[src/rtl/bus_dev_port_if.sv]
// Bus-side handshake between the generator/arbiter (master) and one device port (slave).
// TX offer is pndng/D_pop consumed by pop; RX delivery is push/D_push.
interface bus_dev_port_if #(
  parameter int pckg_sz = 16
);
  logic               pndng;
  logic [pckg_sz-1:0] D_pop;
  logic               pop;
  logic               push;
  logic [pckg_sz-1:0] D_push;

  modport master (input pndng, D_pop, output pop, push, D_push);
  modport slave  (output pndng, D_pop, input pop, push, D_push);
endinterface

[src/rtl/bus_dev_port.sv]
// Bus device endpoint: FWFT TX/RX FIFOs plus destination-ID filtering and sticky error flags.
// Latency 1 cycle write-to-visible; full FIFOs drop writes unless a same-cycle read frees a slot.
module fifo #(
  parameter int width = 16,
  parameter int depth = 8
) (
  input  logic                       clk,
  input  logic                       reset,
  input  logic                       wr_vld,
  input  logic [width-1:0]           wr_dat,
  input  logic                       rd_rdy,
  output logic [width-1:0]           rd_dat,
  output logic [$clog2(depth+1)-1:0] count,
  output logic                       empty,
  output logic                       ovf,
  output logic                       udf
);
  localparam int aw = $clog2(depth);
  localparam int cw = $clog2(depth+1);

  logic [width-1:0] mem [depth];
  logic [aw-1:0]    wr_ptr;
  logic [aw-1:0]    rd_ptr;
  logic             rd_ok;
  logic             wr_ok;

  // A read from a full FIFO frees the slot the same-cycle write lands in.
  assign empty  = (count == '0);
  assign rd_ok  = rd_rdy && !empty;
  assign wr_ok  = wr_vld && ((count != cw'(depth)) || rd_ok);
  assign ovf    = wr_vld && !wr_ok;
  assign udf    = rd_rdy && empty;
  assign rd_dat = empty ? '0 : mem[rd_ptr];

  always_ff @(posedge clk or negedge reset) begin
    if (!reset) begin
      wr_ptr <= '0;
      rd_ptr <= '0;
      count  <= '0;
    end else begin
      if (wr_ok) wr_ptr <= wr_ptr + aw'(1);
      if (rd_ok) rd_ptr <= rd_ptr + aw'(1);
      case ({wr_ok, rd_ok})
        2'b10:   count <= count + cw'(1);
        2'b01:   count <= count - cw'(1);
        default: count <= count;
      endcase
    end
  end

  always_ff @(posedge clk) begin
    if (wr_ok) mem[wr_ptr] <= wr_dat;
  end
endmodule

module bus_dev_port #(
  parameter int         pckg_sz   = 16,
  parameter int         depth     = 8,
  parameter logic [7:0] id        = 8'd0,
  parameter logic [7:0] broadcast = 8'hFF
) (
  input  logic                       clk,
  input  logic                       reset,
  bus_dev_port_if.slave              bus,
  input  logic                       tx_wr,
  input  logic [pckg_sz-1:0]         tx_data,
  output logic                       tx_full,
  input  logic                       rx_rd,
  output logic [pckg_sz-1:0]         rx_data,
  output logic                       rx_empty,
  output logic [$clog2(depth+1)-1:0] tx_count,
  output logic [$clog2(depth+1)-1:0] rx_count,
  output logic [7:0]                 drop_cnt,
  output logic [3:0]                 err_flags,
  input  logic                       err_clr
);
  localparam int cw = $clog2(depth+1);

  logic [pckg_sz-1:0] tx_head;
  logic               tx_empty;
  logic               tx_ovf;
  logic               tx_udf;
  logic               rx_ovf;
  logic               rx_udf;
  logic [7:0]         dest;
  logic               hit;
  logic               accept;
  logic [3:0]         err_ev;

  assign dest   = bus.D_push[pckg_sz-1 -: 8];
  assign hit    = (dest == id) || (dest == broadcast);
  assign accept = bus.push && hit;

  fifo #(.width(pckg_sz), .depth(depth)) u_tx (
    .clk    (clk),
    .reset  (reset),
    .wr_vld (tx_wr),
    .wr_dat (tx_data),
    .rd_rdy (bus.pop),
    .rd_dat (tx_head),
    .count  (tx_count),
    .empty  (tx_empty),
    .ovf    (tx_ovf),
    .udf    (tx_udf)
  );

  fifo #(.width(pckg_sz), .depth(depth)) u_rx (
    .clk    (clk),
    .reset  (reset),
    .wr_vld (accept),
    .wr_dat (bus.D_push),
    .rd_rdy (rx_rd),
    .rd_dat (rx_data),
    .count  (rx_count),
    .empty  (rx_empty),
    .ovf    (rx_ovf),
    .udf    (rx_udf)
  );

  assign bus.pndng = !tx_empty;
  assign bus.D_pop = tx_head;
  assign tx_full   = (tx_count == cw'(depth));
  assign err_ev    = {rx_ovf, rx_udf, tx_udf, tx_ovf};

  // Overflow of an accepted packet is an error, not a filter drop.
  always_ff @(posedge clk or negedge reset) begin
    if (!reset) begin
      drop_cnt <= '0;
    end else if (bus.push && !hit && (drop_cnt != 8'hFF)) begin
      drop_cnt <= drop_cnt + 8'd1;
    end
  end

  // A new error in the clearing cycle keeps its bit set.
  always_ff @(posedge clk or negedge reset) begin
    if (!reset) begin
      err_flags <= '0;
    end else begin
      err_flags <= (err_clr ? 4'b0000 : err_flags) | err_ev;
    end
  end
endmodule

[src/flat_wrapper.sv]
// flat-port wrapper written by rule: the top's interface ports become plain ports
module bus_dev_port_flat 
#(
  parameter int         pckg_sz   = 16,
  parameter int         depth     = 8,
  parameter logic [7:0] id        = 8'd0,
  parameter logic [7:0] broadcast = 8'hFF
)
  (clk, reset, tx_wr, tx_data, tx_full, rx_rd, rx_data, rx_empty, tx_count, rx_count, drop_cnt, err_flags, err_clr, bus_pndng, bus_D_pop, bus_pop, bus_push, bus_D_push);
  bus_dev_port_if #(.pckg_sz(pckg_sz)) bus_i ();
  input  logic clk;
  input  logic reset;
  input  logic tx_wr;
  input  logic [pckg_sz-1:0] tx_data;
  output logic tx_full;
  input  logic rx_rd;
  output logic [pckg_sz-1:0] rx_data;
  output logic rx_empty;
  output logic [$clog2(depth+1)-1:0] tx_count;
  output logic [$clog2(depth+1)-1:0] rx_count;
  output logic [7:0] drop_cnt;
  output logic [3:0] err_flags;
  input  logic err_clr;
  output wire logic [$bits(bus_i.pndng)-1:0] bus_pndng;
  output wire logic [$bits(bus_i.D_pop)-1:0] bus_D_pop;
  input wire logic [$bits(bus_i.pop)-1:0] bus_pop;
  input wire logic [$bits(bus_i.push)-1:0] bus_push;
  input wire logic [$bits(bus_i.D_push)-1:0] bus_D_push;
  assign bus_pndng = bus_i.pndng;
  assign bus_D_pop = bus_i.D_pop;
  assign bus_i.pop = bus_pop;
  assign bus_i.push = bus_push;
  assign bus_i.D_push = bus_D_push;
  bus_dev_port #(.pckg_sz(pckg_sz), .depth(depth), .id(id), .broadcast(broadcast)) u_core (.clk(clk), .reset(reset), .bus(bus_i), .tx_wr(tx_wr), .tx_data(tx_data), .tx_full(tx_full), .rx_rd(rx_rd), .rx_data(rx_data), .rx_empty(rx_empty), .tx_count(tx_count), .rx_count(rx_count), .drop_cnt(drop_cnt), .err_flags(err_flags), .err_clr(err_clr));
endmodule
[config.mk]
export PLATFORM = ihp-sg13g2
export DESIGN_NAME = bus_dev_port_flat
export DESIGN_NICKNAME = d
export VERILOG_FILES = /design/src/rtl/bus_dev_port_if.sv /design/src/rtl/bus_dev_port.sv /design/src/flat_wrapper.sv
export SDC_FILE = /design/constraint.sdc
export NUM_CORES = 1
export LEC_CHECK = 0
export ABC_AREA = 1
export BUFFER_PORTS_ARGS = -buffer_cell sg13g2_buf_4
export CAP_MARGIN = 5
export CELL_PAD_IN_SITES_DETAIL_PLACEMENT = 1
export CELL_PAD_IN_SITES_GLOBAL_PLACEMENT = 2
export CORE_MARGIN = 25
export CORE_UTILIZATION = 35
export DETAILED_ROUTE_END_ITERATION = 12
export PLACE_DENSITY = 0.78
export SLEW_MARGIN = 20
export SYNTH_ARGS = -nofsm -noshare
export SYNTH_HDL_FRONTEND = slang
export SYNTH_HIERARCHICAL = 1
export SYNTH_SLANG_ARGS = --single-unit
export TNS_END_PERCENT = 100
[constraint.sdc]
create_clock -name clk -period 1.4 [get_ports clk]
set_clock_uncertainty 0.1 [all_clocks]
set_input_delay 0.07 -clock clk [delete_from_list [all_inputs] [get_ports clk]]
set_output_delay 0.07 -clock clk [all_outputs]
set_load 0.03 [all_outputs]
==> results of run 1 <==
-- state kept, by name, indices dropped and copies added, names as in the netlist --
signal              count
u_core/u_rx/mem       128
u_core/u_tx/mem       128
u_core/drop_cnt         8
u_core/err_flags        4
u_core/u_rx/count       4
u_core/u_tx/count       4
u_core/u_rx/rd_ptr      3
u_core/u_rx/wr_ptr      3
u_core/u_tx/rd_ptr      3
u_core/u_tx/wr_ptr      3
-- stage by stage --
| stage | utilization, % | cells |
|---|---|---|
| after floorplan | - | 1785 |
| after CTS | 45.9 | 2087 |
| after detailed placement | 41.0 | 1996 |
| final | 46.3 | 2104 |
| after global placement | 41.0 | 1996 |
| after global routing | 46.3 | 2104 |
-- per-layer routing --
layer   track usage, %  share of wire, %
Metal4               0              0.58
Metal3            10.8                40
Metal2            18.9                59
Metal5               0                 0
-- Yosys cell counts --
library cell    n
tiehi           2
nand4_1         4
nor2_1         24
nand3_1       147
a21o_1          5
xor2_1          2
dfrbpq_1      288
inv_1          72
inv_8           2
xnor2_1        13
nand2b_1      128
nor2_2          8
buf_1          32
o21ai_1       265
nor3_2          4
and3_1         32
nor4_1          1
a21oi_1        39
a22oi_1        36
inv_4           2
buf_2          10
buf_8          50
nand2_1       296
nor2b_1         5
nand2_2        62
nor3_1          2
-- power by group through the flow --
| stage | registers (uW) | logic, uW | clock network (uW) |
|---|---|---|---|
| 2_1_floorplan | 14700 | 5660 | 0 |
| 3_3_place_gp | 14800 | 9230 | 0 |
| 3_5_place_dp | 14800 | 9410 | 0 |
| 4_1_cts | 14800 | 11500 | 7230 |
| 5_1_grt | 14900 | 12700 | 7520 |
| 6_report | 14800 | 11600 | 7110 |
-- worst max-delay path by stage --
stage / slack (ns) / depth (start not counted) / to / start
6_report: -0.05 / 7 / bus_D_pop[10] / u_core/u_tx/rd_ptr[0]
5_1_grt: -0.18 / 8 / rx_data[12] / u_core/u_rx/rd_ptr[0]
4_1_cts: -0.12 / 7 / rx_data[8] / u_core/u_rx/rd_ptr[0]
3_5_place_dp: -0.20 / 12 / u_core/u_rx/mem[5][13] / bus_D_push[8]
3_3_place_gp: -0.11 / 13 / u_core/u_rx/mem[5][10] / bus_D_push[8]
2_1_floorplan: 0.1 / 6 / u_core/drop_cnt[6] / u_core/drop_cnt[0]
-- final cells by class --
cell class / instances / share of cell area, %
sequential: 288 / 42.1
timing repair buffer: 362 / 16.1
multi-input combinational: 1073 / 28.8
clock buffer: 49 / 6.04
inverter: 76 / 1.44
tie: 256 / 5.54
-- kinds of logic (layout without fill, tap and decap cells) --
kind of cell | Yosys count | in the layout | synth area share, %
buf+inv | 168 | 487 | 7.60
xor+xnor | 15 | 15 | 0.848
flops | 288 | 288 | 55.0
other cells | 2 | 256 | 0.0565
simple gates | 713 | 713 | 24.0
compound gates | 345 | 345 | 12.5
-- cell usage in the layout, fill, tap and decap left out, drive strengths merged --
cell type,netlist,routed
o21ai,265,265
dfrbpq,288,288
a22oi,36,36
inv,76,76
dlygate4sd3,0,28
xor2,2,2
nor3,6,6
tiehi,2,256
a21oi,39,39
nand3,147,147
xnor2,13,13
nor4,1,1
buf,92,383
nor2,32,32
a21o,5,5
nand2b,128,128
nor2b,5,5
nand4,4,4
nand2,358,358
and3,32,32
-- worst max-delay path, cell delays in order, from the launching register on --
cell and delay (ns):
dfrbpq_2 0.27, nor2_2 0.08, buf_8 0.11, buf_8 0.09, a22oi_1 0.09, nand3_1 0.09
and3_2 0.13, buf_8 0.09
-- what timing repair did --
item                                    CTS  global route
endpoints found under the setup margin   33           142
cloned                                    0             0
pin swaps                                38            26
hold endpoints to repair                182             0
hold buffers                             28             0
gates resized for setup                 151            39
setup buffers                            14            17
==> flow_summary.toml, run 1 <==
[floorplanning]
io_pins = 94
row_count = 71
start_util_pct = 35.4
die_h_microns = 321
die_area_sq_mm = 0.103
tap_cells = 0
core_sq_mm = 0.0725
dieWidth_microns = 321

[power_and_ir_drop]
combPwrFrac_pct = 34.7
irDropWorstVdd_uv = 25900
seqPwrFrac_pct = 44.0
finalPower_uw = 33500
p_switching_uw = 9170
sw_frac_of_total_pct = 27.3
p_clk_share_pct = 21.2
p_leak_uw = 2.50
p_int_uw = 24400
p_per_area_mw_per_mm2 = 999

[synthesis]
synth_seq_area_share_pct = 55.0
synth_area_per_cell_sq_um = 16.8
postSynthCellCount = 1531
yosysUniqueCellTypes = 26
synth_top_cell_area_share_pct = 55.0
ys_ff_latch = 288
yosysTopAreaCell = "dfrbpq_1"
synth.cell_area_sq_mm = 0.0257
synth_area_leaders = "dfrbpq_1 55%, o21ai_1 9.4%, nand2_1 8.4%"
yosys_warnings = 6

[global_routing]
grt_first_pass_wirelength_microns = 87800
grtUsageTotal_pct = 7.20
antenna_found_initial = 0
grt_max_degree = 9
grt_pass1_vias = 12500
overflow = 0

[worst_setup_path]
reg2regPathDepth = 10
reg2reg_from = "u_core/u_rx/count[0]"
r2r-end = "u_core/u_rx/count[3]"
end_kind = "output pin"
path_class = "flop to output pin"
path_max_fanout = 7
cp.arrival_ns = 1.28
r2r_slack_ns = 0.04
crit_required_ns = 1.23
start_kind = "flop"

[sta]
slew_violations = 0
fin_crit_ns = 1.45
finalCritPeriodShare_pct = 103
grt_setup_unrepaired = "true"
setup_viol_count_final = 32
relSlewSlack_pct = 89.7
finalWorstSetupSlack_ns = -0.0486
hold_viol_final = 0
hold_ws_ns = 0.0268
timing.fmax_mhz = 690
worst_pin_slew_ns = 0.259
setup_tns_ns = -0.941
drv_fanout = 0

[final_layout]
fin_nets = 2141
fill_cells = 4876
areaGrowthSynthToFinish_pct = 30.7
diodes = 0
seq_area_sq_mm = 0.0141
multi_input_area_sq_mm = 0.00968
drive_above_1_share_pct = 20.0
design_area_sq_mm = 0.0336

[worst_hold_path]
hold_path.class = "input port to flop"
holdPathStages = 3
hp-start = "bus_D_push[4]"
hold_end = "u_core/u_rx/mem[1][4]"

[route]
dr.pass1.iters = 4
wire_per_inst_microns = 27.0
wl_metal4_microns = 331
post-route-drc-count = 0
vias_per_cell = 5.53
finalWirelength_microns = 56800
metal2Wirelength_microns = 33700
drt_iter0_drc = 430
vias = 11600
routed-wl-metal3_microns = 22700
ant_nets = 0

[clock_network]
cts-root-buf = "buf_8"
cts-htree-levels = 3
cts_sinks = 288
path_clk_slew_ns = 0.03
tritoncts.num_buffers = 45
insertion_delay_ns = 0.32
cts_tree = "built"
clock_tree.buffer_depth = 3

[place]
io_buffers = 93
hpwl_microns = 42500
gp_congestion = 0.483
placed_cell_area_sq_mm = 0.0297
post-place-ws_ns = -0.202

[outcome]
status = "finished with violations"
violations = "negative setup slack"

[flow_run]
maxCapViolCount = 0
Power figures use the tool's default switching activity.
==> run 2, diff against run 1 <==
--- a/config.mk
+++ b/config.mk
@@ -9,11 +9,11 @@
 export BUFFER_PORTS_ARGS = -buffer_cell sg13g2_buf_4
 export CAP_MARGIN = 5
 export CELL_PAD_IN_SITES_DETAIL_PLACEMENT = 1
-export CELL_PAD_IN_SITES_GLOBAL_PLACEMENT = 2
+export CELL_PAD_IN_SITES_GLOBAL_PLACEMENT = 1
 export CORE_MARGIN = 25
 export CORE_UTILIZATION = 35
 export DETAILED_ROUTE_END_ITERATION = 12
-export PLACE_DENSITY = 0.78
+export PLACE_DENSITY = 0.69
 export SLEW_MARGIN = 20
 export SYNTH_ARGS = -nofsm -noshare
 export SYNTH_HDL_FRONTEND = slang
==> flow_summary.toml, run 2 (same netlist as run 1, synthesis figures left out) <==
[final_layout]
postLayoutCoreUtil_pct = 47.7
areaGrowthSynthToFinish_pct = 34.7
fin_nets = 2170
final_common_cell = "nand2_1"
final_cells = 2133
diodes = 0
final_cell_mix = "287 x nand2_1, 280 x dfrbpq_1, 265 x o21ai_1"
reg_top3 = "u_core/u_rx/mem: 128 flops, u_core/u_tx/mem: 128 flops, u_core/drop_cnt: 8 flops"
drive_above_1_share_pct = 20.7

[route]
vias_per_cell = 5.55
metal2Wirelength_microns = 34400
drt_iter0_drc = 438
wl_metal4_microns = 809
wire_per_inst_microns = 27.3
routed-wl-metal3_microns = 23000
post-route-drc-count = 0
ant_nets = 0
vias = 11800
finalWirelength_microns = 58200
dr.pass1.iters = 4

[clock_network]
cts_sinks = 288
cts-htree-levels = 3
cts-root-buf = "buf_8"
path_clk_slew_ns = 0.03
clock_tree.buffer_depth = 3
cts_tree = "built"
tritoncts.num_buffers = 45
insertion_delay_ns = 0.33

[power_and_ir_drop]
sw_frac_of_total_pct = 27.2
seqPwrFrac_pct = 42.9
p_switching_uw = 9350
p_per_area_mw_per_mm2 = 994
p_clk_share_pct = 20.7
combPwrFrac_pct = 36.4
irDropWorstVdd_uv = 17200
p_leak_uw = 2.44
p_int_uw = 25000

[worst_setup_path]
crit_path_max_incr_delay_ns = 0.24
slowest_stage = "dfrbpq_2"
path_max_fanout = 6
path_class = "flop to output pin"
crit_path_frequent_cell = "buf_16"
crit_chain = "buf_8, nand2_2, inv_4, buf_16, buf_16, buf_16, a22oi_1, nand3_1, and3_1, buf_8"
cp.arrival_ns = 1.37
start_kind = "flop"
crit_required_ns = 1.23
end_kind = "output pin"

[global_routing]
antenna_found_initial = 0
grt_pass1_vias = 12700
overflow = 0
grt_first_pass_wirelength_microns = 88500
grt_max_degree = 9
grtUsageTotal_pct = 7.27

[place]
place_inst = 1989
io_buffers = 93
hpwl_microns = 42400
post-place-ws_ns = -0.197
gp_congestion = 0.485

[outcome]
violations = "negative setup slack"
status = "finished with violations"

[sta]
timing.fmax_mhz = 651
hold_ws_ns = 0.0253
worst_pin_slew_ns = 0.263
setup_viol_count_final = 33
hold_viol_final = 0
relSlewSlack_pct = 89.5
grt_setup_unrepaired = "true"
fin_crit_ns = 1.54
drv_fanout = 0
finalWorstSetupSlack_ns = -0.136
slew_violations = 0
finalCritPeriodShare_pct = 110
setup_tns_ns = -2.17

[floorplanning]
die_h_microns = 321
die_area_sq_mm = 0.103
row_count = 71
dieWidth_microns = 321
start_util_pct = 35.4
core_sq_mm = 0.0725
tap_cells = 0
io_pins = 94

[flow_run]
maxCapViolCount = 0

[worst_hold_path]
hold_path.class = "input port to flop"
run 2: power by group through the flow:
stage	clock network (uW)	registers, uW	logic (uW)
6_report	7110	14800	12500
4_1_cts	7200	14700	11500
2_1_floorplan	0	14700	5660
5_1_grt	7500	14900	13600
3_5_place_dp	0	14800	9300
3_3_place_gp	0	14700	9090
run 2: stage by stage:
stage	power, uW	instance area [sq um]
after floorplan	20300	27500
after global placement	23800	29700
after detailed placement	24100	29700
after CTS	33500	33400
after global routing	36000	34600
final	34400	34600
run 2: timing repair:
action	CTS	global route
setup buffers	33	36
pin swaps	52	46
hold endpoints to repair	172	2
hold buffers	30	1
endpoints found under the setup margin	79	205
resized for setup	163	105
run 2: layer usage:
| metal | global-route usage, % | part of all wire, % | vias to the layer above |
|---|---|---|---|
| Metal5 | 0 | 0 | - |
| Metal4 | 0.190 | 1.4 | 0 |
| Metal3 | 10.8 | 40 | 96 |
| Metal2 | 18.9 | 59 | 5445 |
| Metal1 | - | - | 6293 |
run 2: final timing paths:
path | slack, ns | endpoint | start | cells past startpoint
min in group asynchronous | 0.25 | u_core/u_rx/count[2] | reset | 2
worst max-delay path | -0.14 | rx_data[3] | u_core/u_rx/rd_ptr[0] | 10
worst max register to register | 0 | u_core/u_tx/mem[3][5] | u_core/u_tx/count[0] | 10
worst min register to register | 0.18 | u_core/u_tx/mem[1][10] | u_core/u_tx/mem[1][10] | 2
worst min-delay path | 0.03 | u_core/u_rx/mem[4][5] | bus_D_push[5] | 3
max in group asynchronous | 0.64 | u_core/u_tx/wr_ptr[0] | reset | 3
run 2: cell type report:
type	instances	area, sq um
tie	256	1860
clock buffer	49	2030
fill	4840	38000
multi-input combinational	1073	9680
timing repair buffer	391	6410
inverter	76	479
sequential	288	14100
run 2: worst max-delay path, delay by kind of cell (launching register included):
family	cells	cell delay, ns
buffers and inverters	6	0.46
AND/OR/NAND/NOR	3	0.26
flip-flops	1	0.24
AO/OA/AOI/OAI	1	0.09
==> run 3, diff against run 2 <==
--- a/config.mk
+++ b/config.mk
@@ -9,11 +9,11 @@
 export BUFFER_PORTS_ARGS = -buffer_cell sg13g2_buf_4
 export CAP_MARGIN = 5
 export CELL_PAD_IN_SITES_DETAIL_PLACEMENT = 1
-export CELL_PAD_IN_SITES_GLOBAL_PLACEMENT = 1
+export CELL_PAD_IN_SITES_GLOBAL_PLACEMENT = 2
 export CORE_MARGIN = 25
 export CORE_UTILIZATION = 35
 export DETAILED_ROUTE_END_ITERATION = 12
-export PLACE_DENSITY = 0.69
+export PLACE_DENSITY = 0.78
 export SLEW_MARGIN = 20
 export SYNTH_ARGS = -nofsm -noshare
 export SYNTH_HDL_FRONTEND = slang
==> constraint.sdc (replaced) <==
create_clock -name clk -period 1.4 [get_ports clk]
set_clock_uncertainty 0.1 [all_clocks]
set_input_delay 0.14 -clock clk [delete_from_list [all_inputs] [get_ports clk]]
set_output_delay 0.14 -clock clk [all_outputs]
set_load 0.03 [all_outputs]
==> flow_summary.toml, run 3 (same netlist as run 1, synthesis figures left out) <==
[outcome]
status = "finished with violations"
violations = "negative setup slack"

[place]
placed_cell_area_sq_mm = 0.0297
io_buffers = 93
gp_congestion = 0.483
hpwl_microns = 42000

[floorplanning]
start_util_pct = 35.4
die_area_sq_mm = 0.103
die_h_microns = 321
dieWidth_microns = 321
row_count = 71
io_pins = 94
tap_cells = 0
core_sq_mm = 0.0725

[power_and_ir_drop]
irDropWorstVdd_uv = 34800
p_leak_uw = 2.50
p_per_area_mw_per_mm2 = 995

[worst_setup_path]
crit_path_max_incr_delay_ns = 0.21
start_kind = "flop"
end_kind = "output pin"
slowest_stage = "dfrbpq_2"
cp.arrival_ns = 1.31
r2r_slack_ns = 0.07
crit_required_ns = 1.16
crit_chain = "inv_4, nor2_2, buf_8, buf_16, a22oi_1, nand3_1, and3_1, buf_8"
r2r-end = "u_core/u_rx/mem[7][6]"
reg2reg_from = "u_core/u_rx/count[0]"
path_class = "flop to output pin"
crit_path_frequent_cell = "buf_8"
reg2regPathDepth = 9
path_max_fanout = 8

[clock_network]
cts_tree = "built"
cts_sinks = 288
cts-root-buf = "buf_8"
tritoncts.num_buffers = 45
cts-htree-levels = 3
clock_tree.buffer_depth = 3
path_clk_slew_ns = 0.03
insertion_delay_ns = 0.31

[global_routing]
antenna_found_initial = 0
grt_pass1_vias = 12500
grtUsageTotal_pct = 6.95
overflow = 0
grt_first_pass_wirelength_microns = 85400
grt_max_degree = 9

[sta]
hold_viol_final = 0
slew_violations = 0
setup_viol_count_final = 32
finalWorstSetupSlack_ns = -0.154
drv_fanout = 0
relSlewSlack_pct = 90.1
setup_tns_ns = -3.48
fin_crit_ns = 1.55
finalCritPeriodShare_pct = 111
timing.fmax_mhz = 644
worst_pin_slew_ns = 0.249
grt_setup_unrepaired = "true"

[route]
drt_iter0_drc = 474
wire_per_inst_microns = 26.6
dr.pass1.iters = 4
finalWirelength_microns = 55500
vias_per_cell = 5.52
vias = 11500
post-route-drc-count = 0
ant_nets = 0

[flow_run]
maxCapViolCount = 0

[worst_hold_path]
hp-start = "tx_data[4]"
holdPathStages = 3
hold_path.class = "input port to flop"
hold_end = "u_core/u_tx/mem[0][4]"

[final_layout]
diodes = 0
drive_above_1_share_pct = 20.4
fin_nets = 2124
reg_top3 = "u_core/u_rx/mem: 128 flops, u_core/u_tx/mem: 128 flops, u_core/drop_cnt: 8 flops"
fill_cells = 4860
final_common_cell = "nand2_1"
areaGrowthSynthToFinish_pct = 30.3
design_area_sq_mm = 0.0334
final_cell_mix = "289 x nand2_1, 279 x dfrbpq_1, 265 x o21ai_1"
==> run 3: critical path, delay by kind of cell (launching register included) <==
kind | cells | cell delay [ns]
DFF | 1 | 0.21
AOI/OAI and AO/OA | 1 | 0.08
and+or+nand+nor | 3 | 0.32
buffers and inverters | 4 | 0.38
==> run 3: metrics by stage <==
stage	cells	worst slack [ns]	power [uW]	util [%]	hold WS [ns]
2_1_floorplan	1785	0.0582	20300	-	0.137
4_1_cts	2068	-0.198	33100	45.1	0.0217
3_3_place_gp	2004	-0.230	24000	41.0	0.174
5_1_grt	2087	-0.280	35000	46.1	0.0254
6_report	2087	-0.154	33300	46.1	0.0518
3_5_place_dp	2004	-0.276	24200	41.0	0.179
==> run 3: power breakdown <==
group          switching [uW]  internal (uW)
clock network            2470           4610
logic                    5770           5720
registers                 807          13900
==> run 3: what timing repair did <==
item                                    in CTS  in global routing
gates resized for setup                    122                 92
endpoints found under the setup margin      33                165
endpoints found under the hold margin        9                  0
pin swaps                                   22                 35
setup buffers                                9                 24
hold buffers                                 7                  0
==> run 3: worst max-delay path by stage <==
stage / from / to / slack, ns / cells past startpoint
global placement: bus_D_push[8] / u_core/u_rx/count[3] / -0.23 / 16
finish: u_core/u_tx/rd_ptr[1] / bus_D_pop[15] / -0.15 / 8
CTS: u_core/u_rx/rd_ptr[0] / rx_data[6] / -0.20 / 8
global route: u_core/u_rx/rd_ptr[0] / rx_data[5] / -0.28 / 8
floorplan: bus_D_push[12] / u_core/u_rx/mem[3][0] / 0.06 / 10
detailed placement: bus_D_push[8] / u_core/u_rx/mem[6][12] / -0.28 / 11
==> run 3: layer usage <==
layer	routed length [microns]	global-route usage [%]	vias to the layer above
Metal2	32600	18.1	5222
Metal4	529	0	0
Metal3	22300	10.5	103
Metal5	0	0	-
Metal1	-	-	6196
==> run 3: area by class of cell <==
type | count | area [sq um] | area share (%)
clock buffer | 49 | 2030 | 6.06
inverter | 76 | 483 | 1.44
multi-input combinational | 1073 | 9660 | 28.9
sequential | 288 | 14100 | 42.2
tie | 256 | 1860 | 5.55
timing repair buffer | 345 | 5290 | 15.8
